<file path="src/rtl/uart_pkg.sv">
// Shared UART definitions: FSM state encoding, parity selectors, line levels.
// Pure declarations, no logic.
// Imported by both the TX and RX paths so frame format stays consistent.
package uart_pkg;

  typedef enum logic [2:0] {
    IDLE   = 3'd0,
    START  = 3'd1,
    DATA   = 3'd2,
    PARITY = 3'd3,
    STOP   = 3'd4
  } tx_state_t;

  localparam logic PAR_EVEN  = 1'b0;
  localparam logic PAR_ODD   = 1'b1;

  localparam logic IDLE_LVL  = 1'b1;
  localparam logic START_LVL = 1'b0;

endpackage

</file>
<file path="src/rtl/uart_tx_serializer.sv">
// Loadable LSB-first shift register with a count of bits already shifted out.
// ser_bit is the bit that the next shift will hand out; ser_done rises once
// DATA_WIDTH shifts have happened since the last load.
module uart_tx_serializer
  import uart_pkg::*;
#(
  parameter int DATA_WIDTH = 8
) (
  input  logic                  clk,
  input  logic                  rst,
  input  logic                  load,
  input  logic                  shift,
  input  logic [DATA_WIDTH-1:0] data,
  output logic                  ser_bit,
  output logic                  ser_done
);

  localparam int IDX_W = $clog2(DATA_WIDTH + 1);
  localparam logic [IDX_W-1:0] IDX_LAST = IDX_W'(DATA_WIDTH);

  logic [DATA_WIDTH-1:0] shreg_q, shreg_d;
  logic [IDX_W-1:0]      idx_q,   idx_d;

  // Load replaces the word and restarts the count; shift drops the LSB.
  always_comb begin
    shreg_d = shreg_q;
    idx_d   = idx_q;
    if (load) begin
      shreg_d = data;
      idx_d   = '0;
    end else if (shift) begin
      shreg_d = shreg_q >> 1;
      idx_d   = idx_q + IDX_W'(1);
    end
  end

  // Shift register and bit index state.
  always_ff @(posedge clk or posedge rst) begin
    if (rst) begin
      shreg_q <= '0;
      idx_q   <= '0;
    end else begin
      shreg_q <= shreg_d;
      idx_q   <= idx_d;
    end
  end

  assign ser_bit  = shreg_q[0];
  assign ser_done = (idx_q == IDX_LAST);

endmodule

</file>
<file path="src/rtl/uart_tx.sv">
// UART transmitter: start bit, LSB-first data, optional parity, one stop bit.
// tx_out/busy are registered; the start bit appears the cycle after data_valid.
// Requests are ignored while busy; one idle cycle separates consecutive frames.
module uart_tx
  import uart_pkg::*;
#(
  parameter int DATA_WIDTH   = 8,
  parameter int CLKS_PER_BIT = 16
) (
  input  logic                  clk,
  input  logic                  rst,
  input  logic [DATA_WIDTH-1:0] p_data,
  input  logic                  data_valid,
  input  logic                  par_en,
  input  logic                  par_typ,
  output logic                  tx_out,
  output logic                  busy
);

  localparam int CNT_W = $clog2(CLKS_PER_BIT) + 1;
  localparam logic [CNT_W-1:0] CNT_LAST = CNT_W'(CLKS_PER_BIT - 1);

  tx_state_t             state_q,   state_d;
  logic [CNT_W-1:0]      cnt_q,     cnt_d;
  logic [DATA_WIDTH-1:0] data_q,    data_d;
  logic                  par_en_q,  par_en_d;
  logic                  par_typ_q, par_typ_d;
  logic                  tx_q,      tx_d;
  logic                  busy_q,    busy_d;

  logic ser_load;
  logic ser_shift;
  logic ser_bit;
  logic ser_done;
  logic bit_end;
  logic par_bit;

  uart_tx_serializer #(
    .DATA_WIDTH(DATA_WIDTH)
  ) u_ser (
    .clk      (clk),
    .rst      (rst),
    .load     (ser_load),
    .shift    (ser_shift),
    .data     (p_data),
    .ser_bit  (ser_bit),
    .ser_done (ser_done)
  );

  assign bit_end = (cnt_q == CNT_LAST);

  // Parity over the captured word; odd parity is the complement of even.
  assign par_bit = (par_typ_q == PAR_EVEN) ? (^data_q) : (~^data_q);

  // Next state, bit timer and next line level. The line level is computed for
  // the state being entered so tx_out can come straight from a flop.
  always_comb begin
    state_d   = state_q;
    cnt_d     = cnt_q;
    data_d    = data_q;
    par_en_d  = par_en_q;
    par_typ_d = par_typ_q;
    tx_d      = tx_q;
    ser_load  = 1'b0;
    ser_shift = 1'b0;

    case (state_q)
      IDLE: begin
        tx_d  = IDLE_LVL;
        cnt_d = '0;
        if (data_valid) begin
          data_d    = p_data;
          par_en_d  = par_en;
          par_typ_d = par_typ;
          ser_load  = 1'b1;
          state_d   = START;
          tx_d      = START_LVL;
        end
      end

      START: begin
        if (bit_end) begin
          // Hand the first data bit to the line as we enter DATA.
          cnt_d     = '0;
          state_d   = DATA;
          ser_shift = 1'b1;
          tx_d      = ser_bit;
        end else begin
          cnt_d = cnt_q + CNT_W'(1);
        end
      end

      DATA: begin
        if (bit_end) begin
          cnt_d = '0;
          if (ser_done) begin
            if (par_en_q) begin
              state_d = PARITY;
              tx_d    = par_bit;
            end else begin
              state_d = STOP;
              tx_d    = IDLE_LVL;
            end
          end else begin
            ser_shift = 1'b1;
            tx_d      = ser_bit;
          end
        end else begin
          cnt_d = cnt_q + CNT_W'(1);
        end
      end

      PARITY: begin
        if (bit_end) begin
          cnt_d   = '0;
          state_d = STOP;
          tx_d    = IDLE_LVL;
        end else begin
          cnt_d = cnt_q + CNT_W'(1);
        end
      end

      STOP: begin
        if (bit_end) begin
          cnt_d   = '0;
          state_d = IDLE;
          tx_d    = IDLE_LVL;
        end else begin
          cnt_d = cnt_q + CNT_W'(1);
        end
      end

      default: begin
        state_d = IDLE;
        cnt_d   = '0;
        tx_d    = IDLE_LVL;
      end
    endcase

    busy_d = (state_d != IDLE);
  end

  // State, timer, captured request and registered outputs.
  always_ff @(posedge clk or posedge rst) begin
    if (rst) begin
      state_q   <= IDLE;
      cnt_q     <= '0;
      data_q    <= '0;
      par_en_q  <= 1'b0;
      par_typ_q <= PAR_EVEN;
      tx_q      <= IDLE_LVL;
      busy_q    <= 1'b0;
    end else begin
      state_q   <= state_d;
      cnt_q     <= cnt_d;
      data_q    <= data_d;
      par_en_q  <= par_en_d;
      par_typ_q <= par_typ_d;
      tx_q      <= tx_d;
      busy_q    <= busy_d;
    end
  end

  assign tx_out = tx_q;
  assign busy   = busy_q;

endmodule

</file>
<file path="config.mk">
export PLATFORM = ihp-sg13g2
export DESIGN_NAME = uart_tx
export DESIGN_NICKNAME = d
export VERILOG_FILES = /design/src/rtl/uart_pkg.sv /design/src/rtl/uart_tx_serializer.sv /design/src/rtl/uart_tx.sv
export SDC_FILE = /design/constraint.sdc
export NUM_CORES = 1
export LEC_CHECK = 0
export BUFFER_PORTS_ARGS = -buffer_cell sg13g2_buf_2
export CORE_UTILIZATION = 40
export CTS_CLUSTER_SIZE = 5
export DETAILED_ROUTE_END_ITERATION = 10
export GPL_TIMING_DRIVEN = 0
export SYNTH_ARGS = -nofsm -noshare
export SYNTH_HDL_FRONTEND = slang
export SYNTH_HIERARCHICAL = 1
export SYNTH_SLANG_ARGS = --single-unit
</file>
<file path="constraint.sdc">
create_clock -name clk -period 1.3 [get_ports clk]
set_clock_uncertainty 0.15 [all_clocks]
set_input_delay 0.065 -clock clk [delete_from_list [all_inputs] [get_ports clk]]
set_output_delay 0.065 -clock clk [all_outputs]
set_load 0.005 [all_outputs]
</file>
# Word-level counts from Yosys, hierarchy flattened
# Cells that the tools add are included.
# totals
elab_cells	57
regBits	32
in_bits	13
out_inout_bits	2
# classes
addsub	2
n_mux	28
n_reduce_logical	9
n_eq_ne	9
# op_table
cell	n
$mux 3	7
$mux 8	2
$pmux 3 s5	1
$mux 1	12
$mux 5	2
$mux 4	2
$reduce_xnor 8->1	1
$reduce_xor 8->1	1
$eq 3x2->1 const B	2
$add 5x1->5 const B	1
$eq 5x4->1 const B	1
$add 4x1->4 const B	1
$eq 4x4->1 const B	1
$ne 2x2->1 const B	2
$pmux 1 s4	1
$reduce_or 4->1	1
$eq 3x1->1 const B	1
$eq 3x3->1 const B	1
$logic_not 3->1	1
$reduce_and 3->1	1
$reduce_bool 3->1	1
$ne 2x1->1 const B	1
$pmux 1 s2	1
$reduce_and 2->1	1
other kinds (2)	2

# Depth between registers and ports, before layout
# Gate-level depths: netlist of the first run.
# depth
word_depth	6
mapped_depth	10

# Cells and area by module
# Netlist of the first run, hierarchy kept.
# modules_own_cells
mod	instances	cells_per_inst	area_per_inst_um2
uart_tx	1	88	1774.4
uart_tx_serializer	1	61	1075.9

# Worst setup path before layout of the first run
# OpenSTA, ideal clock, no wires.
# synth_path
kind	register -> register
startpoint	reg cnt_q[0]
endpoint	reg u_ser.idx_q[3]
stages_incl_launch_ff	9
setup_time_ps	122
path_slack_ps	-100
path_buffers	1
arrival_ps	1127
cell_sequence	dfrbpq_1 -> nand4_1 -> nor2_2 -> o21ai_1 -> nor2_1 -> buf_16 -> nand4_1 -> xnor2_1 -> nor2_1
# synth_via
elab_chain_cells	4
# synth_lines
item	line	source
start: declaration	uart_tx.sv:24	logic [CNT_W-1:0] cnt_q, cnt_d;
start signal: assignment	uart_tx.sv:155	cnt_q <= cnt_d;
$eq 5x4->1 *	uart_tx.sv:50	assign bit_end = (cnt_q == CNT_LAST);
$mux 1, on equally long branches	uart_tx.sv:94, uart_tx.sv:82	
$pmux 1 s2 *	uart_tx.sv:67	case (state_q)
named net ser_shift	uart_tx.sv:32	logic ser_shift;
$reduce_bool 2->1 (no line) *	n/a	
end signal: assignment	uart_tx_serializer.sv:44	idx_q <= idx_d;
end: declaration	uart_tx_serializer.sv:22	logic [IDX_W-1:0] idx_q, idx_d;
# Mark *: on every way through the listed nets, which the timed path passes. The rest lies on a longest branch.
# A chain may end at the register's enable or synchronous reset.

# Worst setup path in the final report of the first run
# layout_path
startpoint	reg cnt_q[2]
endpoint	reg u_ser.shreg_q[3]
# layout_via
elab_chain_cells	4
# layout_lines
item	line	source
$eq 5x4->1 *	uart_tx.sv:50	
$mux 1, on equally long branches	uart_tx.sv:94, uart_tx.sv:82	
$pmux 1 s2 *	uart_tx.sv:67	
named net ser_shift	uart_tx.sv:32	
$reduce_bool 2->1 (no line) *	n/a	
end signal: assignment	uart_tx_serializer.sv:43	shreg_q <= shreg_d;
end: declaration	uart_tx_serializer.sv:21	logic [DATA_WIDTH-1:0] shreg_q, shreg_d;
# Marks and branches as above.

==> results of run 1 <==
## routing by layer
| layer | up-vias | global-route usage [%] | wire length (um) |
|---|---|---|---|
| Metal1 | 672 | - | - |
| Metal2 | 582 | 14.3 | 2800 |
| Metal3 | 34 | 7.32 | 2010 |
| Metal4 | 0 | 0 | 168 |
| Metal5 | - | 0 | 0 |
## worst max-delay path: stages (launching register included)
cell and delay, ns:
sg13g2_dfrbpq_2 0.19, sg13g2_nand4_1 0.17, sg13g2_nor2_2 0.12, sg13g2_buf_8 0.09
sg13g2_o21ai_1 0.06, sg13g2_nor2_2 0.10, sg13g2_buf_8 0.10, sg13g2_buf_16 0.07
sg13g2_buf_16 0.07, sg13g2_a21oi_1 0.07, sg13g2_o21ai_1 0.11
## what timing repair did
| action | 4_1_cts | 5_1_grt |
|---|---|---|
| setup endpoints to repair | 19 | 17 |
| setup buffers | 26 | 3 |
| gates cloned | 0 | 0 |
| hold buffers | 11 | 0 |
| pin swaps | 13 | 14 |
| gates resized for setup | 28 | 6 |
| endpoints found under the hold margin | 20 | 0 |
## per-stage QoR
step	area (um2)	total power [mW]	hold WS, ns	util (%)	std cells
floorplan	2870	1.32	0.0106	-	149
global placement	3000	1.34	0.0964	45.0	163
detailed placement	3090	1.34	0.101	46.4	176
CTS	3710	1.92	0.0606	55.6	223
global route	3730	1.96	0.0686	55.9	222
finish	3730	1.91	0.0660	55.9	222
## state kept, by name, summed over array words and instances, names as in the netlist
signal / cells
data_q: 8
u_ser/shreg_q: 8
par_typ_q: 1
busy: 1
state_q: 3
u_ser/idx_q: 4
par_en_q: 1
cnt_q: 5
tx_out: 1
## report_power, final
group	total (mW)	internal (mW)	switching, mW
logic	0.0521	0.0292	0.0228
registers	1.30	1.30	0
clock network	0.562	0.313	0.248
## how the worst max path moves through the flow
stage,depth (start not counted),slack [ns],to,from
finish,10,-0.12,u_ser/shreg_q[3],cnt_q[2]
floorplan,8,-0.02,u_ser/idx_q[3],cnt_q[2]
global placement,8,-0.11,u_ser/idx_q[3],cnt_q[3]
detailed placement,11,-0.54,u_ser/shreg_q[5],cnt_q[2]
CTS,10,-0.05,u_ser/shreg_q[5],cnt_q[3]
global route,10,-0.22,u_ser/shreg_q[3],cnt_q[2]
## cells by family after synthesis
| logic type | Yosys count | synth area share, % |
|---|---|---|
| multiplexers | 10 | 6.37 |
| AO/OA/AOI/OAI | 26 | 8.97 |
| flip-flops | 32 | 55.0 |
| XOR/XNOR | 16 | 8.15 |
| buffers and inverters | 13 | 5.79 |
| AND/OR/NAND/NOR | 52 | 15.7 |
## cell usage in the layout (no fill, tap or decap), types with 2 or more instances in the layout
master | netlist | final
sg13g2_nand3_1 | 2 | 2
sg13g2_nor2b_1 | 9 | 8
sg13g2_nor2_2 | 1 | 2
sg13g2_xnor2_1 | 9 | 9
sg13g2_nand4_1 | 3 | 3
sg13g2_mux2_1 | 10 | 10
sg13g2_a21oi_2 | 1 | 5
sg13g2_buf_8 | 2 | 5
sg13g2_a21oi_1 | 8 | 4
sg13g2_xor2_1 | 7 | 7
sg13g2_nor2_1 | 13 | 12
sg13g2_buf_1 | 1 | 30
sg13g2_nor3_1 | 3 | 3
sg13g2_buf_4 | 1 | 11
sg13g2_nand2_1 | 13 | 13
sg13g2_nand2b_1 | 2 | 2
sg13g2_dfrbpq_1 | 32 | 27
sg13g2_dfrbpq_2 | 0 | 5
sg13g2_buf_2 | 2 | 21
sg13g2_dlygate4sd3_1 | 0 | 11
sg13g2_nand3b_1 | 2 | 2
sg13g2_inv_1 | 6 | 5
sg13g2_a21o_1 | 2 | 2
sg13g2_buf_16 | 1 | 2
sg13g2_o21ai_1 | 13 | 13
## area by class of cell
| type | instances | area (um2) |
|---|---|---|
| Fill cell | 375 | 2940 |
| Sequential cell | 32 | 1580 |
| Multi-Input combinational cell | 104 | 1160 |
| Timing Repair Buffer | 59 | 675 |
| Clock buffer | 16 | 181 |
| Buffer | 5 | 99.8 |
| Inverter | 6 | 34.5 |
==> impl_summary.md, run 1 <==
Status
The flow ran to the end, but the final reports show violations. The final reports fail on negative setup slack.

Clock tree
The TritonCTS buffer count is 9. TritonCTS built the clock tree. The clock latency on the worst-skew pair is 0.22 ns. The maximum buffer depth of the clock tree is 2. The root buffer selected by CTS is sg13g2_buf_4. The clock net in this run drives a total of 32 sinks. CTS built an H-tree with a depth of 3. After clock tree synthesis, the clock-pin slew on the worst setup and hold paths is ~0.04 ns.

Die
For this floorplan the total number of well-tap instances is 0. After floorplanning, the core was sized to cover 6670 um2. The width of the die is around 120 um. The number of ports placed on the die boundary is 15.

The floorplan step set the die height to between 100 and 150 um. The initial core utilization is a little over two fifths. The initialized floorplan defines 21 standard-cell rows. The die covers 14,300 um2.

Setup path
The signal arrival time at the worst endpoint is 1.35 ns. The category of the worst setup path launch point is a flip-flop. The worst setup path is of the reg2reg kind. Data on the critical path is required at its endpoint by 1.24 ns. STA classifies the critical path endpoint as a flip-flop. The number of cells on the worst reg-to-reg path is 10. Of all nets on the critical path, the largest fanout is 8. The worst register-to-register path ends at u_ser/shreg_q[3].

The register-to-register setup slack is -0.12 ns. The launch point of the worst reg-to-reg path is cnt_q[2].

Synth
In this run, distinct cell masters in the synthesized netlist total 28. The register bit total from synthesis is 32. During synthesis, Yosys emitted a total of 4 warnings.

The synthesized instance count is 149. The average instance in the mapped netlist occupies 19.1 um2. The top cell type by area accounts for 55.0% of the synthesized area. Yosys attributes the largest share of cell area to sg13g2_dfrbpq_1 55%, sg13g2_mux2_1 6.4%, sg13g2_xnor2_1 4.6%. The sequential fraction of the synthesis area is 55.0%. The commonest cells after synthesis are 32 x sg13g2_dfrbpq_1, 13 x sg13g2_nand2_1, 13 x sg13g2_nor2_1, 13 x sg13g2_o21ai_1, 10 x sg13g2_mux2_1. In this run the cell area of the synthesized design comes to between 2000 and 3000 um2. The synthesized design spends more area on one cell type than any other, namely sg13g2_dfrbpq_1.

The leading register cell type out of synthesis is sg13g2_dfrbpq_1. The most numerous cell in the Yosys netlist is sg13g2_dfrbpq_1. When the netlist entered floorplanning its net count stood at 162.

Cells and area
At the end of the flow, the number of nets in the layout was 230. The repair_antennas step left the layout with diodes totalling 0. From synthesis to final layout, the design area changed by 30.7%. The share of layout cells above drive strength 1 is between 20% and 30%.

Detailed routing
In the routed design, unresolved DRC markers number 0. Detailed routing inserted a total of 1,288 vias. The iteration count of the initial detailed-routing pass is 4. Dividing the detail-routed via count by the number of cells gives 5.80. After detailed routing, the average wire length per cell comes to 22.5 um. The final wirelength is 4990 um.

In this run the remaining antenna-violating nets after routing total 0. In this run, the number of DRC markers left after iteration 0 of detailed routing was 85.

STA
The number of endpoints failing setup at the final stage is 13. The max-fanout violation count was 0. Derived from the worst setup path, the maximum achievable clock frequency is between 700 and 800 MHz. The post-route setup TNS is -0.776 ns. The final hold violation count came to 0.

The smallest clock period supported by the final layout is computed as 1.42 ns. The number of pins exceeding their max-slew limit in the final report came to 0. The measured slew at the worst slew-check pin is 0.240 ns.

The worst path uses 109% of the clock period. The worst setup slack after layout is -0.119 ns. Setup repair after global routing could not meet its margin everywhere.

The headroom to the max-slew limit is 90.4%.

Global route
The first global-routing pass estimated 8150 um of wire. The initial antenna violation count is 0. The leftover overflow at the end of global routing is 0.

The overall routing resource usage is between 5 and 6%. The maximum number of pins on one net before global-route repair is 9. The via count of the first global-routing pass is ~1,300.

Place
The placer congestion estimate is 0.501. After legalization and detailed placement, the total HPWL measured 3270 um. The number of input and output port buffers inserted is 14. Timing analysis after detailed placement gives a worst setup slack of -0.544 ns.

Pwr
VDD sags by at most 6230 uV. Power spread over the standard cell area amounts to 513 nW/um2. The leakage component of the power is 209 nW.

Job
The tool flagged a number of max-cap violations equal to 0.

Worst hold path
The tightest min-delay check is of the in2async type.
No activity file was read; power rests on OpenSTA's default activity.
==> run 2: changes to the inputs <==
--- a/config.mk
+++ b/config.mk
@@ -9,7 +9,6 @@
 export CORE_UTILIZATION = 40
 export CTS_CLUSTER_SIZE = 5
 export DETAILED_ROUTE_END_ITERATION = 10
-export GPL_TIMING_DRIVEN = 0
 export SYNTH_ARGS = -nofsm -noshare
 export SYNTH_HDL_FRONTEND = slang
 export SYNTH_HIERARCHICAL = 1
==> impl_summary.md, run 2 (synthesis gave the netlist of run 1 again) <==
Cells and area
Summing all non-filler instances in the final layout gives an area of 3460 um2. The area overhead of the layout relative to synthesis is 21.3%. The sequential cells in the finished layout cover a total of 1580 um2.

The library cells used most frequently in the layout, excluding fill and tap cells, are 27 x sg13g2_dfrbpq_1, 26 x sg13g2_buf_1, 20 x sg13g2_buf_2. Once layout is complete, the cells apart from fillers number 209. The largest registers in the layout are data_q x8, u_ser/shreg_q x8, cnt_q x5. After the last flow step, the layout net total stands at 217. The antenna diode instance count is 0. The number of fillers in the final layout is 377. The core occupancy in the finished layout is between 50% and 60%. The most common cell after layout, fill and taps aside is sg13g2_dfrbpq_1.

In the final layout, the multi-input gates occupy 1150 um2. The share of layout cells above drive strength 1 is a little over a fifth.

Detailed routing
For this block, the via count after detailed routing is 1,172. The detail route stage leaves a number of antenna-violating nets equal to 0. The first routing iteration left 32 violations. Dividing the detail-routed via count by the number of cells gives 5.61. The final wirelength is approximately 4500 um.

The routed design uses 1880 um of Metal3 wire. The total routed wire length on the Metal2 layer is 2630 um. After detailed routing, the average wire length per cell comes to about 22 um. The iteration count of the initial detailed-routing pass is 4. Summed over all nets, wire length on Metal4 after detailed routing comes to around 15 um. For this run, design rule violations remaining after detail routing come to 0.

Place
During placement, the flow inserted port buffers numbering 14. The total placed cells including tap cells is ~180. The cell area after placement is 3030 um2.

At the end of routability-driven placement, the weighted congestion stood at 0.511. Detailed placement ended at an HPWL of about 3400 um.

STA
Static timing analysis puts the maximum clock frequency at between 700 and 800 MHz. Setup violations remaining at the end of the flow were counted as 1. Hold is met by 0.133 ns.

After layout, the worst setup slack is -0.00610 ns. The worst path in the final design needs a cycle of 1.31 ns, including I/O delays and setup. The measured slew at the worst slew-check pin is roughly 0.24 ns. The headroom to the max-slew limit is 90.5%. The portion of the clock cycle consumed by the worst path in the final layout is 100%. Setup repair after global routing could not meet its margin everywhere. The max-fanout violation count is 0.

The number of pins exceeding their max-slew limit in the final report is 0. The final hold violation count is 0.

Clock tree
The TritonCTS clock tree is done. For this design, the sink count on the clock tree is 32. The total number of H-tree levels is 3.

No sink is reached through more buffers than the 2 on the longest clock path. The root buffer selected by CTS is sg13g2_buf_4. The clock latency on the worst-skew pair is 0.22 ns. Counting the buffers created by CTS gives 9. The clock-pin slew of the registers on the worst-case setup and hold paths is 0.04 ns.

Pwr
The leakage component of the power is 220 nW. The power per standard cell area is about 550 nW/um2. IR analysis of the VDD net gives a maximum drop of 4420 uV. The power after layout is 1.91 mW.

Die
The number of ports placed on the die boundary is 15. The area of the die is around 14,000 um2. The width of the die is 119 um. For this floorplan the total number of well-tap instances is 0. In this run the standard cell core region covers 6670 um2. The floorplan step set the die height to 119 um. The initial core utilization is 42.7%. The number of cell rows is 21.

Global route
Entering global routing, the biggest net connects 9 pins. The initial antenna violation count is 0. The via count of the first global-routing pass is 1,275.

The first global-routing pass estimated 7610 um of wire. The overall routing resource usage is 4.91%. The total overflow left after global routing is 0.

Job
The count of max-cap constraint violations is 0.

Setup path
The category of the worst setup path launch point is a flip-flop. The number of cells on the worst reg-to-reg path is 9. The type of the setup path with the least slack is reg2reg. The peak fanout along the critical path is 8. The required time at the endpoint of the critical path is about 1.2 ns. The signal arrival time at the worst endpoint is 1.24 ns. The nature of the critical path endpoint is a flip-flop.

Status
The checks that failed: negative setup slack. The run finished, with violations left.

Worst hold path
The tightest min-delay check is of the reg2reg type. The worst hold path stage count is 2.
run 2: timing repair:
item / in CTS / in global routing
setup endpoints to repair: 4 / 12
setup buffers: 0 / 3
cloned: 0 / 0
gates resized for setup: 1 / 11
endpoints found under the hold margin: 24 / 0
hold buffers: 12 / 0
pin swaps: 1 / 9
run 2: where the power goes:
part	switching (mW)	total (mW)	internal, mW
logic	0.0224	0.0531	0.0307
registers	0	1.30	1.30
clock network	0.243	0.556	0.313
total	0.265	1.91	1.64
run 2: layout make-up:
type / instances / share of cell area [%]
Clock buffer: 16 / 5.25
Sequential cell: 32 / 45.6
Timing Repair Buffer: 51 / 14.9
Inverter: 6 / 1.05
Multi-Input combinational cell: 104 / 33.2
run 2: stage by stage:
step	setup slack [ns]	setup TNS [ns]
2_1_floorplan	-0.0185	-0.0283
3_3_place_gp	0.0301	0
3_5_place_dp	-0.0159	-0.0176
4_1_cts	0.00335	0
5_1_grt	-0.0933	-0.653
6_report	-0.00610	-0.00610
run 2: worst paths after layout:
kind	endpoint	from	slack (ns)
worst min register to register	cnt_q[4]	cnt_q[4]	0.13
worst max register to register	u_ser/shreg_q[6]	u_ser/idx_q[3]	-0.006
min in group asynchronous	u_ser/idx_q[1]	rst	0.35
max in group asynchronous	data_q[4]	rst	0.33
worst min-delay path	cnt_q[4]	cnt_q[4]	0.13
worst max-delay path	u_ser/shreg_q[6]	u_ser/idx_q[3]	-0.006
run 2: worst max-delay path: stages (launching register included):
cell and delay, ns:
sg13g2_dfrbpq_1 0.18, sg13g2_inv_2 0.03, sg13g2_nor4_2 0.18, sg13g2_nor3_2 0.07, sg13g2_o21ai_1 0.12, sg13g2_nor2_2 0.10, sg13g2_buf_2 0.12, sg13g2_nor2b_1 0.07
sg13g2_a21oi_1 0.05, sg13g2_o21ai_1 0.10
run 2: metal layers:
layer / up-vias / GRT usage (%) / share of wire (%)
Metal4: 0 / 0 / 0.33
Metal2: 522 / 12.8 / 58
Metal5: - / 0 / 0
Metal1: 644 / - / -
Metal3: 6 / 7.47 / 42
==> run 3: changes to the inputs <==
--- a/config.mk
+++ b/config.mk
@@ -6,6 +6,7 @@
 export NUM_CORES = 1
 export LEC_CHECK = 0
 export BUFFER_PORTS_ARGS = -buffer_cell sg13g2_buf_2
+export CORE_ASPECT_RATIO = 1.2
 export CORE_UTILIZATION = 40
 export CTS_CLUSTER_SIZE = 5
 export DETAILED_ROUTE_END_ITERATION = 10
==> impl_summary.md, run 3 (synthesis gave the netlist of run 1 again) <==
Status
The flow ran to the end, and the final reports show no timing, DRC or antenna violations.

STA
Setup repair after global routing could not meet its margin everywhere. The final hold violation count is 0. The measured slew at the worst slew-check pin is 0.227 ns. Timing would allow up to 776 MHz. The worst pin sits at a relative slew slack of 90.9%. The clock period minus final worst setup slack is approximately 1.3 ns.

The number of pins exceeding their max-slew limit in the final report is 0. The number of endpoints failing setup at the final stage is 0. The portion of the clock cycle consumed by the worst path in the final layout is about 99%.

The minimum hold slack is around 0.064 ns. The max-fanout violation count came to 0.

Setup path
For the worst setup path, the data arrival time is 1.23 ns. In this run the critical register-to-register path is captured at u_ser/shreg_q[1]. The launch point of the worst reg-to-reg path is u_ser/idx_q[3]. The worst setup path is of the reg2reg kind. For the worst flop-to-flop path, the logic depth is 10. The category of the worst setup path launch point is a flip-flop. The required time at the endpoint of the critical path is 1.24 ns. The worst setup path is captured at a flip-flop.

The peak fanout along the critical path is 8. The worst register-to-register path has a setup slack of ~0.011 ns.

Place
The number of input and output port buffers inserted is 14. The HPWL after detailed placement is 3400 um. The placer congestion estimate is 0.524.

Clock tree
TritonCTS built the clock tree. The H-tree was split into 3 levels. The later pin in the worst-skew pair is clocked with a latency of roughly 0.22 ns.

No sink is reached through more buffers than the 2 on the longest clock path. The clock-pin slew of the registers on the worst-case setup and hold paths is 0.04 ns. In this run the clock root is driven by a sg13g2_buf_4. CTS saw 32 sinks. The TritonCTS buffer count is 9.

Job
The count of max-cap constraint violations is 0.

Global route
The layer flagged by global routing as most heavily used is Metal2. For this run, global-route usage on Metal2 was measured as 13.7%. Global routing used less than 1% of the available Metal4 tracks.

The maximum number of pins on one net before global-route repair is 9. The leftover overflow at the end of global routing is 0. The via count of the first global-routing pass is 1,235. The initial antenna violation count is 0.

In the global route stage, Metal3 resource usage came out at under 10%. The overall routing resource usage is 5.11%. The wire length of the first global-routing pass is a little under 8000 um.

Die
The width of the die is 112 um. The initial core utilization is approximately 41%. The well tap count is 0. The area of the die is about 14,000 um2. The area of the core is 6970 um2. Measured along the y axis, the die boundary spans 127 um. In this run the core area contains 24 standard-cell rows. The number of ports placed on the die boundary is 15.

Cells and area
Leaving out fill and tap cells, the most frequent cell in the layout is sg13g2_dfrbpq_1. The final net count is 218. The filler cells instantiated in the layout total roughly 400.

Relative to the synthesized area, the layout overhead comes to 23.1%. The top cell types in the final layout, fill and taps aside, are 28 x sg13g2_dfrbpq_1, 26 x sg13g2_buf_1, 19 x sg13g2_buf_2. The largest registers in the layout are data_q x8, u_ser/shreg_q x8, cnt_q x5. For this run, the share of the core covered by cells in the final layout is around half. The antenna diode instance count is 0. Cells with a size suffix above 1 make up 21.4% of the layout.

Detailed routing
Dividing the detail-routed via count by the number of cells gives approximately 5.7. The via count of the routed design is 1,199. The final wirelength is 4710 um. Once detail routing completed, the nets flagged for antenna violations numbered 0. After detailed routing, the number of remaining DRC violations is 0.

The average wire per standard cell is 22.4 um. The iteration count of the initial detailed-routing pass is 4. The detailed router finished its first iteration with 132 violations.

Pwr
The highest ir drop seen on vdd is 5200 uV. The leakage component of the power is approximately 240 nW. The power per standard cell area is 546 nW/um2.

Worst hold path
In this run the worst hold path is classified as in2async.
[run 3: changes by cell type in the layout (fill, tap and decap cells not counted), sizes merged]
cell and change:
dlygate4sd3 -1, buf +2
[run 3: through the flow]
stage                     total power, mW  setup WS [ns]  setup TNS [ns]  cell area, um2  std cells
after floorplan                      1.32        -0.0185         -0.0283            2870        149
after global placement               1.34         0.0311               0            3050        180
after detailed placement             1.34       -0.00844        -0.00844            3050        180
after CTS                            1.93        0.00425               0            3420        208
after global routing                 1.98        -0.0664          -0.336            3510        210
final                                1.92         0.0105               0            3510        210
[run 3: worst max-delay path by stage]
stage,cells past startpoint,start,endpoint
5_1_grt,10,u_ser/idx_q[3],u_ser/shreg_q[1]
3_3_place_gp,8,cnt_q[3],u_ser/shreg_q[4]
4_1_cts,7,cnt_q[2],u_ser/idx_q[2]
2_1_floorplan,8,cnt_q[2],u_ser/idx_q[3]
6_report,10,u_ser/idx_q[3],u_ser/shreg_q[1]
3_5_place_dp,8,cnt_q[3],u_ser/shreg_q[1]
[run 3: worst max-delay path, stage by stage, from the launching register on]
cell and delay (ns):
sg13g2_dfrbpq_1 0.18, sg13g2_inv_2 0.04, sg13g2_nor4_2 0.17, sg13g2_nor3_2 0.07, sg13g2_o21ai_1 0.12, sg13g2_nor2_2 0.07, sg13g2_buf_8 0.09, sg13g2_buf_8 0.08
sg13g2_nor2b_2 0.04, sg13g2_a21oi_1 0.04, sg13g2_o21ai_1 0.11
[run 3: layer usage]
metal	routed length, um	vias to the layer above
Metal5	0	-
Metal4	119	0
Metal3	1880	26
Metal2	2710	529
Metal1	-	644
[run 3: report_power, final]
part	internal, mW	switching [mW]
logic	0.0284	0.0229
registers	1.30	0
clock network	0.313	0.255
total	1.64	0.278
[run 3: area by class of cell]
cell class / instances / area, um2 / area share (%)
multi-input combinational: 104 / 1160 / 33.0
inverter: 6 / 34.5 / 0.982
clock buffer: 16 / 181 / 5.17
timing repair buffer: 52 / 561 / 16.0
sequential: 32 / 1570 / 44.9
[run 3: what timing repair did]
item                                   in CTS  in global routing
pin swaps                                   3                  9
endpoints found under the hold margin      20                  0
setup buffers                               1                  3
setup endpoints to repair                   4                 15
hold buffers                               11                  0
resized for setup                           1                 11
